[src/rtl/mdu_iter.sv]
// Iterative RV32M multiply/divide: one bit per cycle (shift-add multiply, restoring divide).
// Latency: W+1 edges after start is sampled; divide-by-zero and signed overflow take 1 edge.
// Backpressure: stall = start & ~done holds the core; start is ignored outside IDLE.
module mdu_iter #(
    parameter int BUS_WIDTH = 32
) (
    input  logic                 clk,
    input  logic                 rst,
    input  logic                 start,
    input  logic [2:0]           funct3,
    input  logic [BUS_WIDTH-1:0] rs1,
    input  logic [BUS_WIDTH-1:0] rs2,
    output logic                 busy,
    output logic                 done,
    output logic                 stall,
    output logic [BUS_WIDTH-1:0] result
);

    localparam int W  = BUS_WIDTH;
    localparam int CW = $clog2(W);
    localparam logic [W-1:0] MIN_NEG = {1'b1, {(W-1){1'b0}}};

    typedef enum logic [1:0] {IDLE, RUN, FIN} state_t;

    state_t          state_q, state_d;
    logic [CW-1:0]   cnt_q;
    logic [2:0]      op_q;
    logic            neg_ab_q;
    logic            neg_a_q;
    logic [W-1:0]    mag_a_q;
    logic [W-1:0]    mag_b_q;
    logic [W-1:0]    rem_q;
    logic [2*W-1:0]  acc_q;
    logic            done_q;
    logic [W-1:0]    result_q;

    // Operand decode, only meaningful while IDLE samples a new op
    logic         is_div, sgn_a, sgn_b, a_neg, b_neg;
    logic         div_zero, div_ovf, fast;
    logic [W-1:0] mag_a, mag_b;

    assign is_div   = funct3[2];
    assign sgn_a    = is_div ? ~funct3[0] : (funct3 != 3'd3);
    assign sgn_b    = is_div ? ~funct3[0] : ~funct3[1];
    assign a_neg    = sgn_a & rs1[W-1];
    assign b_neg    = sgn_b & rs2[W-1];
    assign mag_a    = a_neg ? -rs1 : rs1;
    assign mag_b    = b_neg ? -rs2 : rs2;
    assign div_zero = is_div & (rs2 == '0);
    assign div_ovf  = is_div & ~funct3[0] & (rs1 == MIN_NEG) & (rs2 == '1);
    assign fast     = div_zero | div_ovf;

    // Single iteration step for both operations
    logic [W:0]   mul_sum;
    logic [W:0]   div_shift;
    logic         div_ge;
    logic [W-1:0] div_rem;

    assign mul_sum   = {1'b0, acc_q[2*W-1:W]} + (acc_q[0] ? {1'b0, mag_a_q} : '0);
    assign div_shift = {rem_q, acc_q[W-1]};
    assign div_ge    = div_shift >= {1'b0, mag_b_q};
    assign div_rem   = div_shift[W-1:0] - mag_b_q;

    // Sign correction and half/quotient/remainder selection
    logic [2*W-1:0] prod;
    logic [W-1:0]   quo, rem_fix, sel;

    assign prod    = neg_ab_q ? -acc_q : acc_q;
    assign quo     = neg_ab_q ? -acc_q[W-1:0] : acc_q[W-1:0];
    assign rem_fix = neg_a_q ? -rem_q : rem_q;

    always_comb begin
        sel = rem_fix;
        case (op_q)
            3'd0:             sel = prod[W-1:0];
            3'd1, 3'd2, 3'd3: sel = prod[2*W-1:W];
            3'd4, 3'd5:       sel = quo;
            default:          sel = rem_fix;
        endcase
    end

    always_comb begin
        state_d = state_q;
        case (state_q)
            IDLE:    if (start) state_d = fast ? FIN : RUN;
            RUN:     if (cnt_q == CW'(W-1)) state_d = FIN;
            FIN:     state_d = IDLE;
            default: state_d = IDLE;
        endcase
    end

    always_ff @(posedge clk or negedge rst) begin
        if (!rst) begin
            state_q <= IDLE;
        end else begin
            state_q <= state_d;
        end
    end

    always_ff @(posedge clk or negedge rst) begin
        if (!rst) begin
            cnt_q    <= '0;
            op_q     <= '0;
            neg_ab_q <= 1'b0;
            neg_a_q  <= 1'b0;
            mag_a_q  <= '0;
            mag_b_q  <= '0;
            rem_q    <= '0;
            acc_q    <= '0;
            done_q   <= 1'b0;
            result_q <= '0;
        end else begin
            done_q <= 1'b0;
            case (state_q)
                IDLE: begin
                    if (start) begin
                        op_q     <= funct3;
                        cnt_q    <= '0;
                        mag_a_q  <= mag_a;
                        mag_b_q  <= mag_b;
                        // Fast-path results are preloaded so FIN selects them unchanged
                        neg_ab_q <= (a_neg ^ b_neg) & ~fast;
                        neg_a_q  <= a_neg & ~fast;
                        if (div_zero) begin
                            acc_q <= {{W{1'b0}}, {W{1'b1}}};
                            rem_q <= rs1;
                        end else if (div_ovf) begin
                            acc_q <= {{W{1'b0}}, MIN_NEG};
                            rem_q <= '0;
                        end else if (is_div) begin
                            acc_q <= {{W{1'b0}}, mag_a};
                            rem_q <= '0;
                        end else begin
                            acc_q <= {{W{1'b0}}, mag_b};
                            rem_q <= '0;
                        end
                    end
                end
                RUN: begin
                    cnt_q <= cnt_q + CW'(1);
                    if (op_q[2]) begin
                        acc_q <= {acc_q[2*W-1:W], acc_q[W-2:0], div_ge};
                        rem_q <= div_ge ? div_rem : div_shift[W-1:0];
                    end else begin
                        acc_q <= {mul_sum, acc_q[W-1:1]};
                    end
                end
                FIN: begin
                    result_q <= sel;
                    done_q   <= 1'b1;
                end
                default: ;
            endcase
        end
    end

    assign busy   = (state_q == RUN);
    assign done   = done_q;
    assign stall  = start & ~done_q;
    assign result = result_q;

endmodule

[config.mk]
export PLATFORM = ihp-sg13g2
export DESIGN_NAME = mdu_iter
export DESIGN_NICKNAME = d
export VERILOG_FILES = /design/src/rtl/mdu_iter.sv
export SDC_FILE = /design/constraint.sdc
export NUM_CORES = 1
export LEC_CHECK = 0
export BUFFER_PORTS_ARGS = -buffer_cell sg13g2_buf_4
export CAP_MARGIN = 20
export CORE_ASPECT_RATIO = 0.5
export CORE_UTILIZATION = 63
export DETAILED_ROUTE_END_ITERATION = 8
export PLACE_DENSITY = 0.83
export SKIP_CTS_REPAIR_TIMING = 1
export SLEW_MARGIN = 20
export SYNTH_ARGS = -nofsm -noshare
export SYNTH_HDL_FRONTEND = slang
export SYNTH_SLANG_ARGS = --single-unit
[constraint.sdc]
create_clock -name clk -period 4.5 [get_ports clk]
set_clock_uncertainty 0.05 [all_clocks]
set_input_delay 0.9 -clock clk [delete_from_list [all_inputs] [get_ports clk]]
set_output_delay 0.9 -clock clk [all_outputs]
set_load 0.05 [all_outputs]
### After elaboration in Yosys (flattened, before gate mapping)

Index checks and enable logic that the tools add are counted.

| operators by class | value |
|---|---|
| add/subtract/negate cells | 8 |
| $mul | 0 |
| divide/modulo/power cells | 0 |
| order comparisons | 1 |
| eq/ne operators | 15 |
| shift-type cells | 0 |
| mux-type cells | 27 |
| bitwise logic cells | 15 |
| reductions and logical operators | 11 |

Operators with widths:

| cell | count |
|---|---|
| 2-to-1 mux 32 bit | 12 |
| 2-to-1 mux 64 bit | 3 |
| negator 32 bit | 4 |
| one-hot mux 64 bit (2 select lines) | 1 |
| one-hot mux 32 bit (3 select lines) | 1 |
| == test 32 bit, second input constant | 2 |
| negator 64 bit | 1 |
| one-hot mux 32 bit (2 select lines) | 1 |
| adder 32 x 32 -> 33 bit | 1 |
| greater-or-equal comparator 33 x 32 -> 1 bit | 1 |
| zero test 32 bit | 1 |
| subtractor 32 bit | 1 |
| one-hot mux 5 bit (2 select lines) | 1 |
| bitwise AND 1 bit | 9 |
| == test 3 x 2 -> 1 bit, second input constant | 2 |
| == test 3 bit, second input constant | 2 |
| 2-to-1 mux 2 bit | 3 |
| AND reduction 2 bit | 3 |
| AND reduction 3 bit | 2 |
| adder 5 x 1 -> 5 bit, second input constant | 1 |
| == test 5 bit, second input constant | 1 |
| 2-to-1 mux 5 bit | 1 |
| != test 2 x 1 -> 1 bit, second input constant | 2 |
| != test 2 bit, second input constant | 2 |
| 14 further kinds | 19 |

| word-level totals | value |
|---|---|
| register bits after elaboration | 205 |
| latch bits | 0 |
| bits in writable memories | 0 |
| memory bits (read-only) | 0 |
| bits of input ports | 70 |
| output and inout bits | 35 |
| logic and storage cells | 89 |
| memories | 0 |

### Longest topological paths before layout

Gate-level depths: netlist of run 1.

| depth | value |
|---|---|
| depth after elaboration | 9 |
| mapped depth | 25 |
| mapped depth without buffers | 17 |

### Worst setup path before layout of run 1

No wires, ideal clock.

| path | value |
|---|---|
| kind | input to register |
| start point | input rs2[1] |
| end point | register rem_q[23] |
| library setup time | 0.124 ns |
| data arrival time | 3.704 ns |
| required time | 4.326 ns |
| slack | 0.621 ns |
| stages | 25 |
| buffers on the path | 9 |
| cells stage by stage | buf_4 -> nor4_2 -> nand4_1 -> nor4_2 -> nand3b_1 -> buf_2 -> or4_1 -> buf_2 -> nand3b_1 -> or4_1 -> buf_2 -> or4_1 -> buf_4 -> nor4_1 -> nor2b_1 -> nor2b_1 -> nand2b_1 -> buf_4 -> or2_1 -> buf_4 -> nor2_2 -> buf_4 -> buf_8 -> a22oi_1 -> a21oi_1 |

| on the way | value |
|---|---|
| longest elaborated chain between the ends | 5 |

RTL lines:

| what | line | source |
|---|---|---|
| from (decl) | 12 | `input logic [BUS_WIDTH-1:0] rs2,` |
| zero test 32 bit | 49 | `assign div_zero = is_div & (rs2 == '0);` |
| bitwise AND 1 bit | 49 |  |
| 2-to-1 mux 32 bit | 124 | `if (div_zero) begin` |
| 2-to-1 mux 32 bit | 116 | `if (start) begin` |
| one-hot mux 32 bit (2 select lines) | 114 | `case (state_q)` |
| to (signal assigned) | 126 | `rem_q <= rs1;` |
| to (signal assigned) | 143 | `rem_q <= div_ge ? div_rem : div_shift[W-1:0];` |
| to (decl) | 32 | `logic [W-1:0] rem_q;` |

Every way passes these cells. The select of a mux whose other input is x is not followed.
A chain may end at the register's enable or synchronous reset.

### Worst setup path after layout of run 1

| path | value |
|---|---|
| start point | input rs2[1] |
| end point | register rem_q[9] |

Same word-level chain as after synthesis.

==> impl_results.md, run 1 <==
- Run status: finished clean
- Worst rel slew slack: 82.21%
- Commonest cells post-synth: nand2_1 (337), buf_1 (297), o21ai_1 (289)
- IO Port Bufs: between 100 and 150
- Peak supply drop: about 6.9 mV
- Layout cell share with drive strength beyond 1: approximately 5.9%
- Critical Path End Type: register
- Detail Placement HPWL: ~57000 um
- Post-synth top flop: dfrbpq_1
- Layout Utilization: 68.30%
- Well Taps: 0
- Min Tclk post-route: roughly 4.2 ns
- Initial antenna violation count: 0
- Max Cap Viol: 0
- Vias in the first global route: 16090
- Worst Tran Pin Value: 0.4461 ns
- Starting Density: 64.21%
- CTS tree: done
- Drt via density: between 6 and 7
- Die H: 192.7 um
- P per Cell Area: roughly 330 nW/um^2
- Post-synth top area cell: dfrbpq_1
- Synthesis warning total: 1
- Synth Cell Area: between 30000 and 40000 sq um
- ANT nets after route: 0
- Hold slack: around 0.21 ns
- Tot GR Track Use: about 14%
- Reg-to-reg slack, setup: 0.72 ns
- Routed wire length: ~71000 um
- Overflow after GRT: 0
- Cell with the most instances after synthesis: nand2_1
- Crit-path slowest cell: or4_1
- CP Cell Sequence: buf_4 -> nor4_2 -> nand4_1 -> nor4_2 -> nand3b_1 -> or4_1 -> nand3b_1 -> or4_1 -> or4_1 -> nor4_1 -> nor2b_1 -> nor2b_1 -> nand2b_1 -> or2_1 -> nor2_2 -> buf_1 -> buf_1 -> a22oi_1 -> a21oi_1
- Clock Path Buffers: 3
- Total leakage power: between 1 and 1.5 uW
- Clk sinks: between 200 and 250
- Non-filler cells, final: 2476
- Initial drt markers: ~1200
- Crit-path leading delay family: simple AND/OR/NAND/NOR gates
- Final setup TNS: 0 ns
- Via count: 16650
- # IOs: roughly 110
- RSZ-0062 raised after global routing: false
- Max FO, Critical Path: 8
- Syn nets: approximately 2500
- Core box area: roughly 49000 sq um
- Placed Area: between 30000 and 40000 sq um
- Total CTS buffers: 31
- Remaining DRCs: 0
- Fin. Hold Viols: 0
- Yosys reg bits: around 200
- Synth area leaders: dfrbpq_1 (32%), xnor2_1 (8.7%), o21ai_1 (8.4%)
- WP buf/inv: 3
- Nets: around 2500
- CP Launch Type: primary input
- H-Tree Depth: 2
- Max Clk Rate: 240.6 MHz
- Synth cell types: 33
- HP Class: register to register
- Post-Place Cells: between 2000 and 2500
- Num rows: a little over 40
- DRT Pass-1 Iters: 5
- Period utilization: 92.35%
- Count of endpoints failing setup in the final report: 0
- Max-fanout violation count: 0
- Wire per inst: 28.85 um
- Register area share after synthesis: ~32%
- Layout overhead on the synthesized area: 6.370%
- Clock Latency Late Sink: approximately 0.26 ns
- Final GP Congestion: 0.4873
- Top cell by count, worst path: or4_1
- Critical Path Max Stage Delay: 0.29 ns
- WP data arrival: about 4.2 ns
- Critical Path RT: roughly 4.6 ns
- First-pass GRT wire length: approximately 110000 um
- Clk pin slew, worst setup/hold paths: around 0.03 ns
- Die area: a little under 70000 sq um
- CTS root buf: buf_16
- Top cell type's share of synthesized area: roughly a third
- Die W: between 300 and 400 um
- Post-Syn Instances: approximately 2500
- CP Class: primary input to register
- Largest net degree at the start of global routing: 9
- Syn_area_per_cell: 12.76 sq um
- Final instance area: approximately 33000 sq um
- Final Max Slew Viols: 0
- Antenna Cells: 0
-- power by group --
group	switching (uW)	total [uW]	internal [uW]
Combinational	3030	5190	2160
Sequential	710	4280	3580
Clock	582	1670	1080
-- logic make-up after synthesis --
group | count (synthesis) | share of synthesized area [%]
DFF | 205 | 32.05
muxes | 30 | 1.737
buffers and inverters | 419 | 9.781
xor gates and xnor gates | 267 | 12.37
and+or+nand+nor | 924 | 24.72
AOI/OAI and AO/OA | 610 | 19.34
-- layer usage --
metal / routed length [um] / GRT usage, % / part of all wire [%]
Metal2: 31940 / 29.99 / 45
Metal3: 35350 / 24.45 / 49
Metal4: 3891 / 0.5195 / 5.4
Metal5: 243 / 0.1116 / 0.34
-- state kept, by name (all words and copies together) (netlist names) --
register  flops
acc_q        64
cnt_q         5
done          1
mag_a_q      32
mag_b_q      32
neg_a_q       1
neg_ab_q      1
op_q          3
rem_q        32
result       32
state_q       2
-- worst reg2reg max path, stage delays in order, from the launching register on --
cell	delay (ns)
dfrbpq_1	0.25
a21o_1	0.18
a221oi_1	0.25
o21ai_1	0.17
a221oi_1	0.31
o21ai_1	0.27
a221oi_1	0.28
o21ai_1	0.20
a221oi_1	0.31
a21oi_1	0.19
o21ai_1	0.14
nand3b_1	0.19
a21oi_1	0.13
o21ai_1	0.20
a221oi_1	0.19
nand2_1	0.12
a221oi_1	0.15
o21ai_1	0.08
-- placed cells by master (no fill, tap or decap), drive strengths merged, types with 23 or more instances in the layout --
cell type	n
nand2	337
nor3	36
nor4	24
dfrbpq	205
o21ai	289
a22oi	68
nand3	68
xnor2	188
inv	90
and2	57
or2	34
nand2b	61
a221oi	59
nor2	205
nor2b	33
a21oi	171
xor2	79
mux2	30
a21o	23
buf	350
nand4	28
-- through the flow --
| stage | total power, uW | worst slack, ns |
|---|---|---|
| CTS | 10990 | 0.4845 |
| finish | 11140 | 0.3441 |
| floorplan | 8170 | 0.6215 |
| global placement | 9145 | 0.3411 |
| detailed placement | 9289 | 0.2234 |
| global route | 11760 | 0.1037 |
-- layout make-up --
cell class / count / area [sq um]
inverter: 90 / 489.9
fill: 2412 / 15470
timing repair buffer: 316 / 3050
sequential: 205 / 10040
clock buffer: 34 / 1520
multi-input combinational: 1831 / 18230
-- worst paths after layout --
path,startpoint,end,depth (start not counted)
min in group asynchronous,rst,result[7]$_DFFE_PN0P_,2
max,rs2[1],rem_q[9]$_DFFE_PN0P_,19
max reg2reg,acc_q[32]$_DFFE_PN0P_,acc_q[63]$_DFFE_PN0P_,17
max in group asynchronous,rst,result[29]$_DFFE_PN0P_,5
min,state_q[1]$_DFFE_PN0P_,state_q[1]$_DFFE_PN0P_,1
min reg2reg,state_q[1]$_DFFE_PN0P_,state_q[1]$_DFFE_PN0P_,1
Note: power is estimated with default switching activity, not from simulation.
==> inputs of run 2 (changes only) <==
Settings changed: CORE_UTILIZATION 63 to 53, PLACE_DENSITY 0.83 to 0.72.
==> impl_results.md, run 2 (synthesis results as in run 1) <==
- Run status: finished clean
- Detail Placement HPWL: between 50000 and 60000 um
- Max reg flops: 64
- Die area: a little under 80000 sq um
- Max-fanout violation count: 0
- HP Class: register to register
- Overflow after GRT: 0
- WL Metal2: ~33000 um
- Final Max Slew Viols: 0
- Die W: approximately 380 um
- Total leakage power: around 1.7 uW
- Well Taps: 0
- Total CTS buffers: 31
- Commonest non-fill, non-tap cell in the layout: nand2_1
- P per Cell Area: around 330 nW/um^2
- Initial drt markers: 933
- Reg-to-reg critical path startpoint: acc_q[0]$_DFFE_PN0P_
- Period utilization: between 90 and 100%
- CTS tree: done
- Wire per inst: about 29 um
- WL Metal4: approximately 2800 um
- Num rows: 45
- Register area: 10040 sq um
- FILL cells: 3230
- Hold Path End: state_q[1]$_DFFE_PN0P_
- Final setup TNS: 0 ns
- Worst Tran Pin Value: slightly above 0.4 ns
- Crit-path slowest cell: nand3b_1
- RSZ-0062 raised after global routing: false
- Initial antenna violation count: 0
- Peak supply drop: between 6 and 7 mV
- ANT nets after route: 0
- Final GP Congestion: roughly 0.5
- Nets: 2552
- Starting Density: between 50% and 60%
- Max FO, Critical Path: 8
- Tot GR Track Use: a little under an eighth
- Clock Path Buffers: 3
- Hold path startpoint: state_q[1]$_DFFE_PN0P_
- Hold depth: 1
- Core box area: approximately 58000 sq um
- Layout cell share with drive strength beyond 1: 6.041%
- CTS root buf: buf_16
- Clk sinks: roughly 210
- Max Clk Rate: approximately 240 MHz
- First-pass GRT wire length: approximately 110000 um
- CP Launch Type: primary input
- Critical Path End Type: register
- DRT Pass-1 Iters: 5
- Largest net degree at the start of global routing: 9
- Portion of total power attributed to sequential cells: a little under two fifths
- WL Metal3: 36640 um
- Antenna Cells: 0
- Layout overhead on the synthesized area: 6.549%
- Worst reg-to-reg path cell count: 20
- Die H: around 210 um
- # IOs: 105
- Critical Path Max Stage Delay: ~0.28 ns
- H-Tree Depth: 2
- Sw frac: roughly 39%
- Most frequent cells in the layout: nand2_1 (337), o21ai_1 (289), buf_1 (215)
- Via count: roughly 16000
- Post-Place Cells: between 2000 and 2500
- Critical Path RT: 4.58 ns
- Routed wire length: just over 70000 um
- WP data arrival: 4.25 ns
- Min Tclk post-route: 4.168 ns
- Count of endpoints failing setup in the final report: 0
- Psw: approximately 4300 uW
- Register bank with the most flops: acc_q
- Drt via density: around 6.5
- Clk pin slew, worst setup/hold paths: approximately 0.03 ns
- Remaining DRCs: 0
- CP Cell Sequence: buf_4 -> nor4_2 -> nand4_1 -> nor4_2 -> nand3b_1 -> or4_1 -> nand3b_1 -> or4_1 -> or4_1 -> nor4_1 -> nor2b_1 -> nor2b_1 -> nand2b_1 -> or2_1 -> nor2_2 -> buf_2 -> buf_2 -> a22oi_1 -> a21oi_1
- Top cell by count, worst path: or4_1
- Worst rel slew slack: about 83%
- Comb pwr share: approximately 47%
- Internal Power: between 6000 and 7000 uW
- Reg-to-reg slack, setup: around 0.80 ns
- Vias in the first global route: 15890
- R2r endpoint: acc_q[63]$_DFFE_PN0P_
- Fin. Hold Viols: 0
- Clk pwr share: around 15%
- Max Cap Viol: 0
- CP Class: primary input to register
- IO Port Bufs: about 100
- Area of the multi-input gates: around 18000 sq um
- Non-filler cells, final: 2483
- Clock Latency Late Sink: 0.26 ns
-- run 2: changes by cell type in the layout (fill, tap and decap cells not counted) --
cell / change
buf_2: +3
buf_1: +4
-- run 2: power by group through the flow --
stage	sequential (uW)	combinational, uW	clock, uW
final	4270	5190	1670
after global routing	4360	5720	1730
after CTS	4260	5110	1660
after detailed placement	4270	5080	0
after global placement	4260	4980	0
after floorplan	3740	4430	0
-- run 2: layer usage --
metal | vias up | track usage, % | part of all wire (%)
Metal1 | 8362 | - | -
Metal4 | 8 | 0.3733 | 3.9
Metal3 | 445 | 21.90 | 50
Metal5 | - | 0 | 0.16
Metal2 | 7409 | 25.40 | 45
-- run 2: worst max-delay path: cells and delay by family --
family,cells,cell delay (ns)
compound gates,2,0.19
buf+inv,3,0.40
simple gates,14,2.74
-- run 2: layout make-up --
class / count / area share (%)
repair buffers: 323 / 9.304
clock buffers: 34 / 4.554
flip-flops and latches: 205 / 30.08
inverters: 90 / 1.467
multi-input cells: 1831 / 54.59
-- run 2: worst max path at each step --
stage                       endpoint  startpoint  cells past startpoint
2_1_floorplan  rem_q[23]$_DFFE_PN0P_      rs2[1]                     25
3_3_place_gp   rem_q[23]$_DFFE_PN0P_      rs2[1]                     19
3_5_place_dp   rem_q[23]$_DFFE_PN0P_      rs2[1]                     19
4_1_cts        rem_q[19]$_DFFE_PN0P_      rs2[1]                     19
5_1_grt         rem_q[7]$_DFFE_PN0P_      rs2[1]                     19
6_report        rem_q[7]$_DFFE_PN0P_      rs2[1]                     19
-- run 2: through the flow --
| step | setup WS (ns) | hold WS [ns] | cell area (sq um) | total power, uW | utilization, % |
|---|---|---|---|---|---|
| 2_1_floorplan | 0.6215 | 0.1889 | 31330 | 8170 | - |
| 3_3_place_gp | 0.3186 | 0.2211 | 31860 | 9243 | 54.58 |
| 3_5_place_dp | 0.1875 | 0.2201 | 31860 | 9349 | 54.58 |
| 4_1_cts | 0.4767 | 0.2278 | 33390 | 11020 | 57.19 |
| 5_1_grt | 0.1416 | 0.2361 | 33390 | 11810 | 57.19 |
| 6_report | 0.3323 | 0.2191 | 33390 | 11130 | 57.19 |
==> inputs of run 3 (changes only) <==
Settings changed: RECOVER_POWER from default to 25.
==> impl_results.md, run 3 (synthesis results as in run 1) <==
- Max Clk Rate: approximately 240 MHz
- Nets: 2552
- P per Cell Area: between 300 and 400 nW/um^2
- Die W: 378.9 um
- Layout cell share with drive strength beyond 1: around 5.0%
- Worst Setup SP: rs2[1]
- Layout Utilization: 56.87%
- Well Taps: 0
- HP Class: register to register
- Register area: approximately 10000 sq um
- Clk sinks: slightly above 200
- Final GP Congestion: between 0.5 and 0.6
- Core box area: roughly 58000 sq um
- Critical Path RT: 4.58 ns
- Peak supply drop: ~6.6 mV
- Wire per inst: 29.20 um
- Worst rel slew slack: 83.36%
- Fin. Hold Viols: 0
- Reg-to-reg slack, setup: ~0.78 ns
- Min Tclk post-route: 4.157 ns
- Overflow after GRT: 0
- Area of the multi-input gates: between 15000 and 20000 sq um
- Clk pin slew, worst setup/hold paths: approximately 0.03 ns
- Max reg flops: 64
- Die H: slightly above 200 um
- Clock Latency Late Sink: around 0.26 ns
- Drt via density: between 6 and 7
- Clock Path Buffers: 3
- WP data arrival: approximately 4.2 ns
- Num rows: 45
- Die area: roughly 80000 sq um
- Detail Placement HPWL: 59250 um
- Initial drt markers: ~890
- WL Metal3: between 30000 and 40000 um
- Final setup TNS: 0 ns
- WL Metal4: between 2000 and 3000 um
- CTS root buf: buf_16
- Tot GR Track Use: between 10% and 20%
- IO Port Bufs: about 100
- Critical Path End Type: register
- First-pass GRT wire length: 109900 um
- Layout overhead on the synthesized area: 5.964%
- Antenna Cells: 0
- Final Max Slew Viols: 0
- DRT Pass-1 Iters: 5
- Largest net degree at the start of global routing: 9
- Worst Tran Pin Value: 0.4172 ns
- Most frequent cells in the layout: nand2_1 (337), o21ai_1 (289), buf_1 (241)
- CTS tree: done
- Routed wire length: roughly 73000 um
- Total CTS buffers: 31
- CP Class: primary input to register
- Vias in the first global route: between 15000 and 20000
- Starting Density: between 50% and 60%
- Period utilization: 92.39%
- Run status: finished clean
- Remaining DRCs: 0
- Initial antenna violation count: 0
- WL Metal2: ~33000 um
- Max FO, Critical Path: 8
- Total leakage power: between 1.5 and 2 uW
- Count of endpoints failing setup in the final report: 0
- Hold path startpoint: state_q[1]$_DFFE_PN0P_
- Reg-to-reg critical path startpoint: acc_q[0]$_DFFE_PN0P_
- CP Launch Type: primary input
- Max Cap Viol: 0
- Register bank with the most flops: acc_q
- Via count: about 16000
- Commonest non-fill, non-tap cell in the layout: nand2_1
- H-Tree Depth: 2
- FILL cells: around 3200
- ANT nets after route: 0
- Max-fanout violation count: 0
- RSZ-0062 raised after global routing: false
- # IOs: 105
==> run 3: changes by cell type in the layout (fill, tap and decap cells not counted) <==
cell and change:
buf_1 +26, buf_2 -1, buf_4 -25
==> run 3: per-layer routing <==
metal	vias to the layer above	part of all wire, %	global-route usage [%]
Metal3	452	50	21.90
Metal4	10	3.8	0.3733
Metal5	-	0.073	0
Metal2	7409	46	25.40
Metal1	8362	-	-
==> run 3: power by group <==
part | internal, uW | switching, uW
logic | 2150 | 3020
registers | 3580 | 692
clock network | 1080 | 585
total | 6810 | 4300
==> run 3: cell type report <==
type	instances	share of cell area, %
Timing Repair Buffer	323	8.804
Inverter	90	1.475
Sequential cell	205	30.25
Multi-Input combinational cell	1831	54.89
Clock buffer	34	4.579
==> run 3: final timing paths <==
kind | depth (start not counted) | end
worst max register to register | 20 | acc_q[62]$_DFFE_PN0P_
worst min-delay path | 1 | state_q[1]$_DFFE_PN0P_
worst max-delay path | 19 | rem_q[7]$_DFFE_PN0P_
max in group asynchronous | 6 | result[13]$_DFFE_PN0P_
min in group asynchronous | 2 | mag_a_q[25]$_DFFE_PN0P_
worst min register to register | 1 | state_q[1]$_DFFE_PN0P_
==> run 3: worst max-delay path, stage by stage <==
cell,delay [ns]
buf_4,0.07
nor4_2,0.20
nand4_1,0.22
nor4_2,0.24
nand3b_1,0.28
or4_1,0.28
nand3b_1,0.17
or4_1,0.21
or4_1,0.21
nor4_1,0.18
nor2b_1,0.17
nor2b_1,0.17
nand2b_1,0.09
or2_1,0.15
nor2_2,0.17
buf_2,0.18
buf_2,0.15
a22oi_1,0.10
a21oi_1,0.09
==> run 3: per-stage QoR <==
step           instances  total power (uW)  instance area [sq um]  setup slack (ns)  hold WS (ns)
6_report            2483             11110                  33200            0.3426        0.2186
5_1_grt             2483             11790                  33200            0.1416        0.2361
4_1_cts             2483             11020                  33390            0.4767        0.2278
3_5_place_dp        2449              9349                  31860            0.1875        0.2201
3_3_place_gp        2449              9243                  31860            0.3186        0.2211
2_1_floorplan       2455              8170                  31330            0.6215        0.1889
